File: src/rtl/cpu_types_pkg.sv
// Shared CPU types: data word, register index,
// EX/MEM FSM state and the EX/MEM latched bundle.
package cpu_types_pkg;

    typedef logic [31:0] word_t;
    typedef logic [4:0]  regbits_t;

    typedef enum logic [1:0] {
        IDLE = 2'd0,
        REQ  = 2'd1,
        DONE = 2'd2
    } state_t;

    typedef struct packed {
        logic       regwrite;
        logic [1:0] memtoreg;
        logic       memread;
        logic       memwrite;
        logic       halt;
        regbits_t   branchdest;
        word_t      aluout;
        word_t      storedata;
        word_t      pcplus4;
    } ex_mem_t;

endpackage

File: src/rtl/ex_mem_latch.sv
// EX/MEM pipeline latch with the data-memory request FSM;
// holds the pipeline while a load/store is outstanding.
module ex_mem_latch
    import cpu_types_pkg::*;
(
    input  logic       CLK,
    input  logic       nRST,
    input  logic       ihit,
    input  logic       dhit,
    input  logic       flush,
    input  logic       regwrite_ex,
    input  logic [1:0] memtoreg_ex,
    input  logic       memread_ex,
    input  logic       memwrite_ex,
    input  logic       halt_ex,
    input  regbits_t   branchdest_ex,
    input  word_t      aluout_ex,
    input  word_t      storedata_ex,
    input  word_t      pcplus4_ex,
    input  word_t      dmemload,
    output logic       regwrite_ex_mem_output,
    output logic [1:0] memtoreg_ex_mem_output,
    output regbits_t   branchdest_ex_mem_output,
    output word_t      aluout_ex_mem_output,
    output word_t      pcplus4_ex_mem_output,
    output logic       halt_ex_mem_output,
    output word_t      loaddata_ex_mem_output,
    output logic       dmemREN,
    output logic       dmemWEN,
    output word_t      dmemaddr,
    output word_t      dmemstore,
    output logic       mem_stall
);

    state_t  r_state;
    state_t  w_next;
    ex_mem_t r_q;
    word_t   r_load;
    logic    w_adv;
    logic    w_mem_op;

    assign w_adv    = ihit && (r_state != REQ);
    assign w_mem_op = !flush && (memread_ex || memwrite_ex);

    always_comb begin
        w_next = r_state;
        unique case (r_state)
            IDLE, DONE: begin
                if (w_adv)
                    w_next = w_mem_op ? REQ : IDLE;
            end
            REQ: begin
                if (dhit)
                    w_next = DONE;
            end
            default: w_next = IDLE;
        endcase
    end

    always_ff @(posedge CLK or negedge nRST) begin
        if (!nRST)
            r_state <= IDLE;
        else
            r_state <= w_next;
    end

    // a flushed capture leaves a bubble but never clears a seen HALT
    always_ff @(posedge CLK or negedge nRST) begin
        if (!nRST) begin
            r_q <= '0;
        end else if (w_adv) begin
            r_q.aluout    <= aluout_ex;
            r_q.storedata <= storedata_ex;
            r_q.pcplus4   <= pcplus4_ex;
            if (flush) begin
                r_q.regwrite   <= 1'b0;
                r_q.memtoreg   <= 2'd0;
                r_q.memread    <= 1'b0;
                r_q.memwrite   <= 1'b0;
                r_q.branchdest <= '0;
            end else begin
                r_q.regwrite   <= regwrite_ex;
                r_q.memtoreg   <= memtoreg_ex;
                r_q.memread    <= memread_ex;
                r_q.memwrite   <= memwrite_ex;
                r_q.branchdest <= branchdest_ex;
                r_q.halt       <= r_q.halt | halt_ex;
            end
        end
    end

    always_ff @(posedge CLK or negedge nRST) begin
        if (!nRST)
            r_load <= '0;
        else if (r_state == REQ && dhit)
            r_load <= dmemload;
    end

    assign mem_stall = (r_state == REQ);
    assign dmemREN   = mem_stall && r_q.memread;
    assign dmemWEN   = mem_stall && r_q.memwrite;
    assign dmemaddr  = r_q.aluout;
    assign dmemstore = r_q.storedata;

    assign regwrite_ex_mem_output   = r_q.regwrite;
    assign memtoreg_ex_mem_output   = r_q.memtoreg;
    assign branchdest_ex_mem_output = r_q.branchdest;
    assign aluout_ex_mem_output     = r_q.aluout;
    assign pcplus4_ex_mem_output    = r_q.pcplus4;
    assign halt_ex_mem_output       = r_q.halt;
    assign loaddata_ex_mem_output   = r_load;

endmodule

File: config.mk
export PLATFORM = asap7
export DESIGN_NAME = ex_mem_latch
export DESIGN_NICKNAME = d
export VERILOG_FILES = /design/src/rtl/cpu_types_pkg.sv /design/src/rtl/ex_mem_latch.sv
export SDC_FILE = /design/constraint.sdc
export NUM_CORES = 1
export LEC_CHECK = 0
export BUFFER_PORTS_ARGS = -buffer_cell BUFx4_ASAP7_75t_R
export CORE_ASPECT_RATIO = 1.5
export CORE_MARGIN = 2
export CORE_UTILIZATION = 46
export CORNER = BC
export CTS_CLUSTER_SIZE = 28
export DETAILED_ROUTE_END_ITERATION = 10
export GPL_ROUTABILITY_DRIVEN = 0
export PLACE_DENSITY = 0.79
export RECOVER_POWER = 25
export SYNTH_ARGS = -nofsm -noshare
export SYNTH_HDL_FRONTEND = slang
export SYNTH_SLANG_ARGS = --single-unit
File: constraint.sdc
# times in ps, capacitances in fF
create_clock -name CLK -period 150 [get_ports CLK]
set_clock_uncertainty 20 [all_clocks]
set_input_delay 0 -clock CLK [delete_from_list [all_inputs] [get_ports CLK]]
set_output_delay 0 -clock CLK [all_outputs]
set_load 1 [all_outputs]
==> results of run 1 <==
-- through the flow --
stage	cells	utilization, %
after floorplan	910	-
final	1948	92.2
after detailed placement	1205	62.0
after global placement	1205	62.0
after CTS	1576	79.3
after global routing	1948	92.2
-- report_power, final --
| group | internal, W | leakage [nW] | total (W) | switching, W |
|---|---|---|---|---|
| sequential | 0.00160 | 16.2 | 0.00176 | 0.000163 |
| combinational | 0.00174 | 91.9 | 0.00292 | 0.00118 |
| clock | 0.000764 | 4.55 | 0.00145 | 0.000682 |
-- worst max-delay path by stage --
| stage | start | endpoint | slack (ps) | depth (start not counted) |
|---|---|---|---|---|
| 3_3_place_gp | r_state[1]$_DFFE_PN0P_ | pcplus4_ex_mem_output[30]$_DFFE_PN0P_ | -17 | 4 |
| 3_5_place_dp | r_state[1]$_DFFE_PN0P_ | pcplus4_ex_mem_output[22]$_DFFE_PN0P_ | -19 | 4 |
| 4_1_cts | r_state[0]$_DFFE_PN0P_ | aluout_ex_mem_output[13]$_DFFE_PN0P_ | -44 | 7 |
| 6_report | r_state[1]$_DFFE_PN0P_ | pcplus4_ex_mem_output[18]$_DFFE_PN0P_ | -60 | 6 |
| 5_1_grt | r_state[0]$_DFFE_PN0P_ | pcplus4_ex_mem_output[23]$_DFFE_PN0P_ | -59 | 7 |
| 2_1_floorplan | r_state[0]$_DFFE_PN0P_ | aluout_ex_mem_output[0]$_DFFE_PN0P_ | -15 | 6 |
-- kinds of logic (layout without fill, tap and decap cells) --
kind of cell | after synthesis | in the layout
buffers and inverters | 340 | 1243
flip-flops | 141 | 141
other | 1 | 141
AO/OA/AOI/OAI | 249 | 250
AND/OR/NAND/NOR | 39 | 39
-- layer usage --
layer	track usage, %	up-vias	share of wire (%)
M7	0	-	0.20
M6	0	4	0.018
M5	6.01	4	10
M4	5.64	358	15
M3	29.1	1773	50
M2	21.7	6738	24
M1	-	4338	-
-- cell usage in the layout (no fill, tap or decap), drive strengths merged --
cell	instances
BUF	1086
INV	154
DFFASRHQN	141
TIEHI	141
AO21	130
OA211	97
AND4	32
OA21	12
AO221	10
CKINVDC	3
AND3	2
AND2	2
OR3	2
AO22	1
NAND2	1
-- registers in the layout, indices dropped and copies added (netlist names) --
signal	cells
dmemstore	32
regwrite_ex_mem_output	1
loaddata_ex_mem_output	32
r_state	2
memtoreg_ex_mem_output	2
pcplus4_ex_mem_output	32
halt_ex_mem_output	1
branchdest_ex_mem_output	5
aluout_ex_mem_output	32
r_q	2
-- cell type report --
class | count | area [um2]
Multi-Input combinational cell | 289 | 29.9
Inverter | 144 | 7.16
Clock inverter | 13 | 1.87
Timing Repair Buffer | 1067 | 97.4
Fill cell | 507 | 17.2
Sequential cell | 141 | 53.5
Tap cell | 134 | 3.91
Tie cell | 141 | 6.17
Clock buffer | 19 | 3.78
-- what timing repair did --
action                                  4_1_cts  5_1_grt
pin swaps                                    11        4
endpoints found under the setup margin      313      312
resized for setup                           312       43
hold buffers                                264      326
setup buffers                                66       44
gates cloned                                  9        2
endpoints found under the hold margin       282      141
-- worst reg2reg max path, delay by kind of cell (launching register included) --
family / cells / stage delay (ps)
flip-flops: 1 / 46
buffers and inverters: 4 / 60
AO/OA/AOI/OAI: 2 / 68
==> run summary, run 1 <==
outcome = finished, violations left
failing checks = negative hold slack, negative setup slack
setup violators final = 284
crit-path leading delay family = buffers and inverters
top-level I/O count = 316
CTS tree = built
Data arrival, critical path = 237 ps
sequential-to-total area share from yosys stat = 51.2%
area delta synth->final = 95.1%
Syn. warnings = 1
Overall Power = 0.00613 W
max-slew violation count = 0
Starting Density = 47.3%
largest net degree at the start of global routing = 46
final hold viol count = 15
XOR/XNOR share of the synthesized area = 0%
RSZ-0062 raised after global routing = yes
Hold Crit Depth = 5
reg2reg start = r_state[1]$_DFFE_PN0P_
Critical Path Source Type = flop
static leakage = 113 nW
area leader, netlist = DFFASRHQNx1
H-tree depth = 4
antenna cell count = 0
PortBufs = 315
MaxCap Viol Count = 0
DR WL M3 = 2760 um
Max Root-Sink Buffers = 2
die area = 366 um2
CTS sink count = 141
power per cell area = 30100 nW/um2
final worst slack = -59.7 ps
Clock Latency Late Sink = 63 ps
minimum clock period = 210 ps
Critical-path top delay cell = DFFASRHQNx1
vias after detailed routing = 13200
Worst VDD drop = 13100 uV
post-synthesis compound-gate area fraction = 24.7%
share of the synthesized area in the top cell type = 51.2%
Worst path max stage delay = 46 ps
Rows = 67
core area = 221 um2
clock buffer count from CTS = 17
crit-path cells = BUFx3 -> BUFx6f -> INVx5 -> BUFx10 -> OA211x2 -> AO21x1
Cells after Synth = 770
first-pass GRT wire length = 5860 um
number of global-route vias before repair = 10000
DRT antenna net count = 0
worst r2r dst = pcplus4_ex_mem_output[18]$_DFFE_PN0P_
DR vias/cell = 6.78
Endpoint, Worst Hold = dmemstore[26]$_DFFE_PN0P_
DR WL M4 = 843 um
# DRC = 0
CP Capture Type = flop
Post-DP HPWL = 2380 um
max_slew headroom = 63.9%
Post-synth top cells = BUFx2, DFFASRHQNx1, INVx1
post-synthesis cell type count = 19
Hold Startpoint = storedata_ex[26]
ys flop type = DFFASRHQNx1
synth top area cells = DFFASRHQNx1, BUFx2, OA211x2, AO21x1, INVx1
DP Worst Slack = -18.5 ps
fraction of the mapped netlist area in simple logic gates = 3.72%
main combinational cell family by area after synthesis = compound AO/OA/AOI/OAI gates
fin crit share = 140%
Reg2Reg Setup Slack = -60 ps
Adder-Cell Fraction of Synth Area = 0%
worst-margin pin slew = 115 ps
Worst Reg-to-Reg Cells = 6
Clock Pin Slew Worst Setup and Hold Paths = 14 ps
drt initial violations = 457
f_max = 4770 MHz
synthesized flop and latch total = 141
Total GRT Usage = 12.9%
WL final = 5490 um
most frequent cell after synthesis = BUFx2
Die H = 22.4 um
Mapped Area = 104 um2
GRT overflow = 0
Die Width = 16.3 um
Buf/Inv on CP = 4
ys async rst share = 100%
clk root buf = BUFx4
Hold Slack = -16.3 ps
Final nets = 1945
post-route setup TNS = -7345 ps
Mean Syn Cell Area = 0.136 um2
DRT M2 WL = 1310 um
share of layout cells above drive strength 1 = 71.3%
Placement Cell Area = 137 um2
post-route cell area = 204 um2
post-DR wirelength/cell = 2.82 um
WP data required = 178 ps
length of the first detailed-routing pass in iterations = 4
critical path class = reg2reg
worst-path fanout max = 45
Hold Crit Class = in2reg
No activity file was read; power rests on OpenSTA's default activity.
==> inputs of run 2 (changes only) <==
CORE_MARGIN = not set   (was 2)
==> run summary, run 2 (synthesized netlist as in run 1, its figures left out) <==
Post-DP HPWL = 2030 um
Die Width = 14.3 um
Placement Cell Area = 137 um2
worst-path fanout max = 8
area of the multi-input gates = 29.9 um2
storage element area = 53.5 um2
Final nets = 1973
crit-path cells = INVx3 -> BUFx6f -> AO21x2 -> BUFx6f -> BUFx3 -> BUFx12f -> AO21x1
static leakage = 119 nW
outcome = finished, violations left
number of global-route vias before repair = 10100
Die H = 20.4 um
Post-Place Cells = 1202
GRT overflow = 0
Hold Slack = -15.3 ps
minimum clock period = 199 ps
clk root buf = BUFx4
power per cell area = 30300 nW/um2
most frequent cells in the layout = BUFx2, BUFx4, DFFASRHQNx1, TIEHIx1, BUFx6f
critical path class = reg2reg
setup violators final = 273
final core utilization = 92.5%
DRT antenna net count = 0
Worst path max stage delay = 50 ps
length of the first detailed-routing pass in iterations = 4
WL final = 5340 um
critical path's most frequent cell = BUFx6f
CTS sink count = 141
fin crit share = 132%
H-tree depth = 4
WP data required = 177 ps
# DRC = 0
core area = 225 um2
Buf/Inv on CP = 5
final worst slack = -48.6 ps
post-DR wirelength/cell = 2.70 um
MaxCap Viol Count = 0
Starting Density = 46.4%
Clock Latency Late Sink = 65 ps
Data arrival, critical path = 226 ps
Critical Path Source Type = flop
drt initial violations = 437
CP Capture Type = flop
clock buffer count from CTS = 17
antenna cell count = 0
Clock Pin Slew Worst Setup and Hold Paths = 12 ps
Crit path depth = 7
max-slew violation count = 0
Worst VDD drop = 13900 uV
post-route cell area = 208 um2
Worst Reg-to-Reg Cells = 7
post-route setup TNS = -6037 ps
Rows = 68
commonest non-fill, non-tap cell in the layout = BUFx2
Hold Crit Class = in2reg
Max Root-Sink Buffers = 2
die area = 292 um2
area delta synth->final = 99.5%
share of layout cells above drive strength 1 = 71.6%
largest net degree at the start of global routing = 46
DR vias/cell = 6.71
first-pass GRT wire length = 5510 um
vias after detailed routing = 13300
f_max = 5040 MHz
Total GRT Usage = 15.1%
worst-margin pin slew = 124 ps
Critical-path top delay cell = DFFASRHQNx1
RSZ-0062 raised after global routing = yes
CTS tree = built
top-level I/O count = 316
fillers = 566
PortBufs = 315
Post-Layout Cell Count = 1977
Hold Crit Depth = 5
failing checks = negative hold slack, negative setup slack
final hold viol count = 11
max_slew headroom = 61.3%
crit-path leading delay family = buffers and inverters
run 2: cell types whose count changed in the layout (fill, tap and decap cells not counted), moves of 2 or more:
cell          delta
INVx5            -3
INVx1            +4
BUFx2            +3
CKINVDCx5p33     -3
INVx2            -4
BUFx8            +3
BUFx6f          +17
BUFx12           +2
BUFx12f          +9
run 2: area by class of cell:
type | count | area share, %
Tap cell | 136 | 1.90
Tie cell | 141 | 2.96
Multi-Input combinational cell | 289 | 14.4
Timing Repair Buffer | 1095 | 49.1
Sequential cell | 141 | 25.7
Clock inverter | 7 | 0.280
Inverter | 144 | 3.41
Clock buffer | 24 | 2.29
run 2: path summary, 6_finish.rpt:
check	start	end	slack, ps
min in group asynchronous	nRST	r_state[1]$_DFFE_PN0P_	9
max	r_state[0]$_DFFE_PN0P_	dmemstore[6]$_DFFE_PN0P_	-49
max in group asynchronous	nRST	pcplus4_ex_mem_output[26]$_DFFE_PN0P_	18
min reg2reg	pcplus4_ex_mem_output[25]$_DFFE_PN0P_	pcplus4_ex_mem_output[25]$_DFFE_PN0P_	30
max reg2reg	r_state[0]$_DFFE_PN0P_	dmemstore[6]$_DFFE_PN0P_	-49
min	storedata_ex[22]	dmemstore[22]$_DFFE_PN0P_	-15
run 2: per-stage QoR:
stage	setup WS (ps)	total power (W)
6_report	-48.6	0.00631
5_1_grt	-50.4	0.00639
4_1_cts	-47.6	0.00561
3_5_place_dp	-23.6	0.00353
3_3_place_gp	-20.5	0.00352
2_1_floorplan	-14.8	0.00285
run 2: power breakdown:
group | internal (W) | switching, W | total, W
Clock | 0.000908 | 0.000617 | 0.00153
Sequential | 0.00160 | 0.000159 | 0.00176
Combinational | 0.00183 | 0.00120 | 0.00303
Total | 0.00434 | 0.00197 | 0.00631
run 2: metal layers:
| layer | routed length (um) | track usage, % |
|---|---|---|
| M2 | 1250 | 26.7 |
| M3 | 2800 | 34.2 |
| M4 | 703 | 5.20 |
| M5 | 572 | 7.60 |
| M6 | 1 | 0 |
| M7 | 3 | 0 |
run 2: repair_timing:
item                                    4_1_cts  5_1_grt
pin swaps                                    44       23
hold buffers                                265      331
setup buffers                                66       68
cloned                                       15        6
resized for setup                           322       69
hold endpoints to repair                    282      141
endpoints found under the setup margin      312      313
run 2: worst register-to-register path, stage by stage (launching register included):
cell,delay (ps)
DFFASRHQNx1,50
INVx3,12
BUFx6f,14
AO21x2,21
BUFx6f,17
BUFx3,18
BUFx12f,14
AO21x1,17
==> inputs of run 3 (changes only) <==
CORE_UTILIZATION = 45   (was 46)
CTS_BUF_LIST = BUFx16f_ASAP7_75t_R   (was not set)
PLACE_DENSITY = 0.77   (was 0.79)
==> run summary, run 3 (synthesized netlist as in run 1, its figures left out) <==
reg2reg start = r_state[0]$_DFFE_PN0P_
Data arrival, critical path = 203 ps
WP data required = 170 ps
core area = 227 um2
critical path class = reg2reg
worst-path fanout max = 9
Rows = 68
crit-path cells = BUFx3 -> BUFx6f -> OR3x2 -> BUFx3 -> AO21x1
Hold Crit Class = in2reg
GRT overflow = 0
Critical Path Source Type = flop
DR vias/cell = 6.46
CTS tree = built
post-route cell area = 177 um2
vias after detailed routing = 10900
Worst path max stage delay = 48 ps
Post-DP HPWL = 2020 um
Worst VDD drop = 10900 uV
Post-Place Cells = 1201
clock buffer count from CTS = 17
Clock Pin Slew Worst Setup and Hold Paths = 10 ps
Clock Latency Late Sink = 46 ps
Worst Reg-to-Reg Cells = 5
H-tree depth = 4
Final nets = 1683
Placement Cell Area = 136 um2
die area = 298 um2
Critical-path top delay cell = DFFASRHQNx1
CP Capture Type = flop
Buf/Inv on CP = 3
setup violators final = 143
Die H = 20.7 um
post-DR wirelength/cell = 2.20 um
worst r2r dst = loaddata_ex_mem_output[11]$_DFFE_PN0P_
static leakage = 93.2 nW
length of the first detailed-routing pass in iterations = 4
Worst setup endpoint = loaddata_ex_mem_output[11]$_DFFE_PN0P_
failing checks = negative setup slack
storage element area = 53.5 um2
final worst slack = -32.9 ps
RSZ-0062 raised after global routing = yes
final hold viol count = 0
f_max = 5470 MHz
PortBufs = 315
top-level I/O count = 316
clk root buf = BUFx16f
worst-margin pin slew = 141 ps
area of the multi-input gates = 29.9 um2
Post-Layout Cell Count = 1688
post-route setup TNS = -3862 ps
first-pass GRT wire length = 4730 um
Die Width = 14.4 um
WL final = 3710 um
Starting Density = 46.0%
critical path's most frequent cell = BUFx3
area delta synth->final = 69.7%
# DRC = 0
Critical path origin = r_state[0]$_DFFE_PN0P_
CTS sink count = 141
share of layout cells above drive strength 1 = 62.9%
number of global-route vias before repair = 9293
outcome = finished, violations left
Crit path depth = 5
Reg2Reg Setup Slack = -33 ps
commonest non-fill, non-tap cell in the layout = BUFx2
largest net degree at the start of global routing = 46
max-slew violation count = 0
power per cell area = 31600 nW/um2
crit-path leading delay family = buffers and inverters
Max Root-Sink Buffers = 2
antenna cell count = 0
minimum clock period = 183 ps
Total GRT Usage = 12.4%
MaxCap Viol Count = 0
fillers = 786
most frequent cells in the layout = BUFx2, BUFx4, INVx1
DRT antenna net count = 0
max_slew headroom = 55.8%
drt initial violations = 334
fin crit share = 122%
==> run 3: cell count changes in the layout (fill, tap and decap cells not counted), sizes merged <==
cell  before  now
AO21     130  131
BUF     1119  822
OA21      12   11
INV      151  159
==> run 3: worst min path at each step <==
stage          depth (start not counted)                                      to        startpoint
2_1_floorplan                          0     aluout_ex_mem_output[0]$_DFFE_PN0P_              nRST
3_3_place_gp                           1   loaddata_ex_mem_output[8]$_DFFE_PN0P_              nRST
3_5_place_dp                           1   loaddata_ex_mem_output[8]$_DFFE_PN0P_              nRST
4_1_cts                                3               dmemstore[16]$_DFFE_PN0P_  storedata_ex[16]
5_1_grt                                6  loaddata_ex_mem_output[29]$_DFFE_PN0P_      dmemload[29]
6_report                               5                dmemstore[7]$_DFFE_PN0P_   storedata_ex[7]
==> run 3: what timing repair did <==
| action | in CTS | in global routing |
|---|---|---|
| resized for setup | 21 | 17 |
| endpoints found under the setup margin | 144 | 144 |
| setup buffers | 9 | 1 |
| hold buffers | 251 | 186 |
| endpoints found under the hold margin | 282 | 125 |
| pin swaps | 24 | 6 |
| cloned | 4 | 5 |
==> run 3: area by class of cell <==
type                       count  share of cell area, %
sequential                   141                   30.2
multi-input combinational    289                   16.9
inverter                     144                   3.61
tie                          141                   3.48
tap                          136                   2.24
timing repair buffer         805                   40.1
clock buffer                  17                   3.08
clock inverter                15                  0.477
==> run 3: through the flow <==
step	hold slack, ps	util, %	power [W]	setup WS, ps
2_1_floorplan	-36.9	-	0.00285	-14.8
3_3_place_gp	-6.11	60.0	0.00350	-20.5
3_5_place_dp	-7.07	60.0	0.00352	-22.1
4_1_cts	-25.4	71.7	0.00540	-31.6
5_1_grt	-1.51	78.0	0.00572	-35.5
6_report	0.0253	78.0	0.00560	-32.9
==> run 3: report_power, final <==
part           leakage [nW]  internal (W)  switching [W]
Combinational          71.0       0.00129       0.000891
Clock                  6.00       0.00106       0.000640
Sequential             16.2       0.00161       0.000104
==> run 3: per-layer routing <==
layer | vias to the layer above | share of wire [%] | GRT usage, % | routed length, um
M1 | 3814 | - | - | -
M2 | 5630 | 26 | 23.4 | 981
M3 | 1175 | 54 | 26.6 | 2000
M4 | 277 | 13 | 4.59 | 465
M5 | 2 | 7.0 | 6.00 | 260
M6 | 2 | 0.027 | 0 | 1
M7 | - | 0.081 | 0 | 3
==> run 3: tightest hold or removal path, delay by kind of cell <==
kind | cells | cell delay, ps
buf+inv | 3 | 40
compound gates | 2 | 38
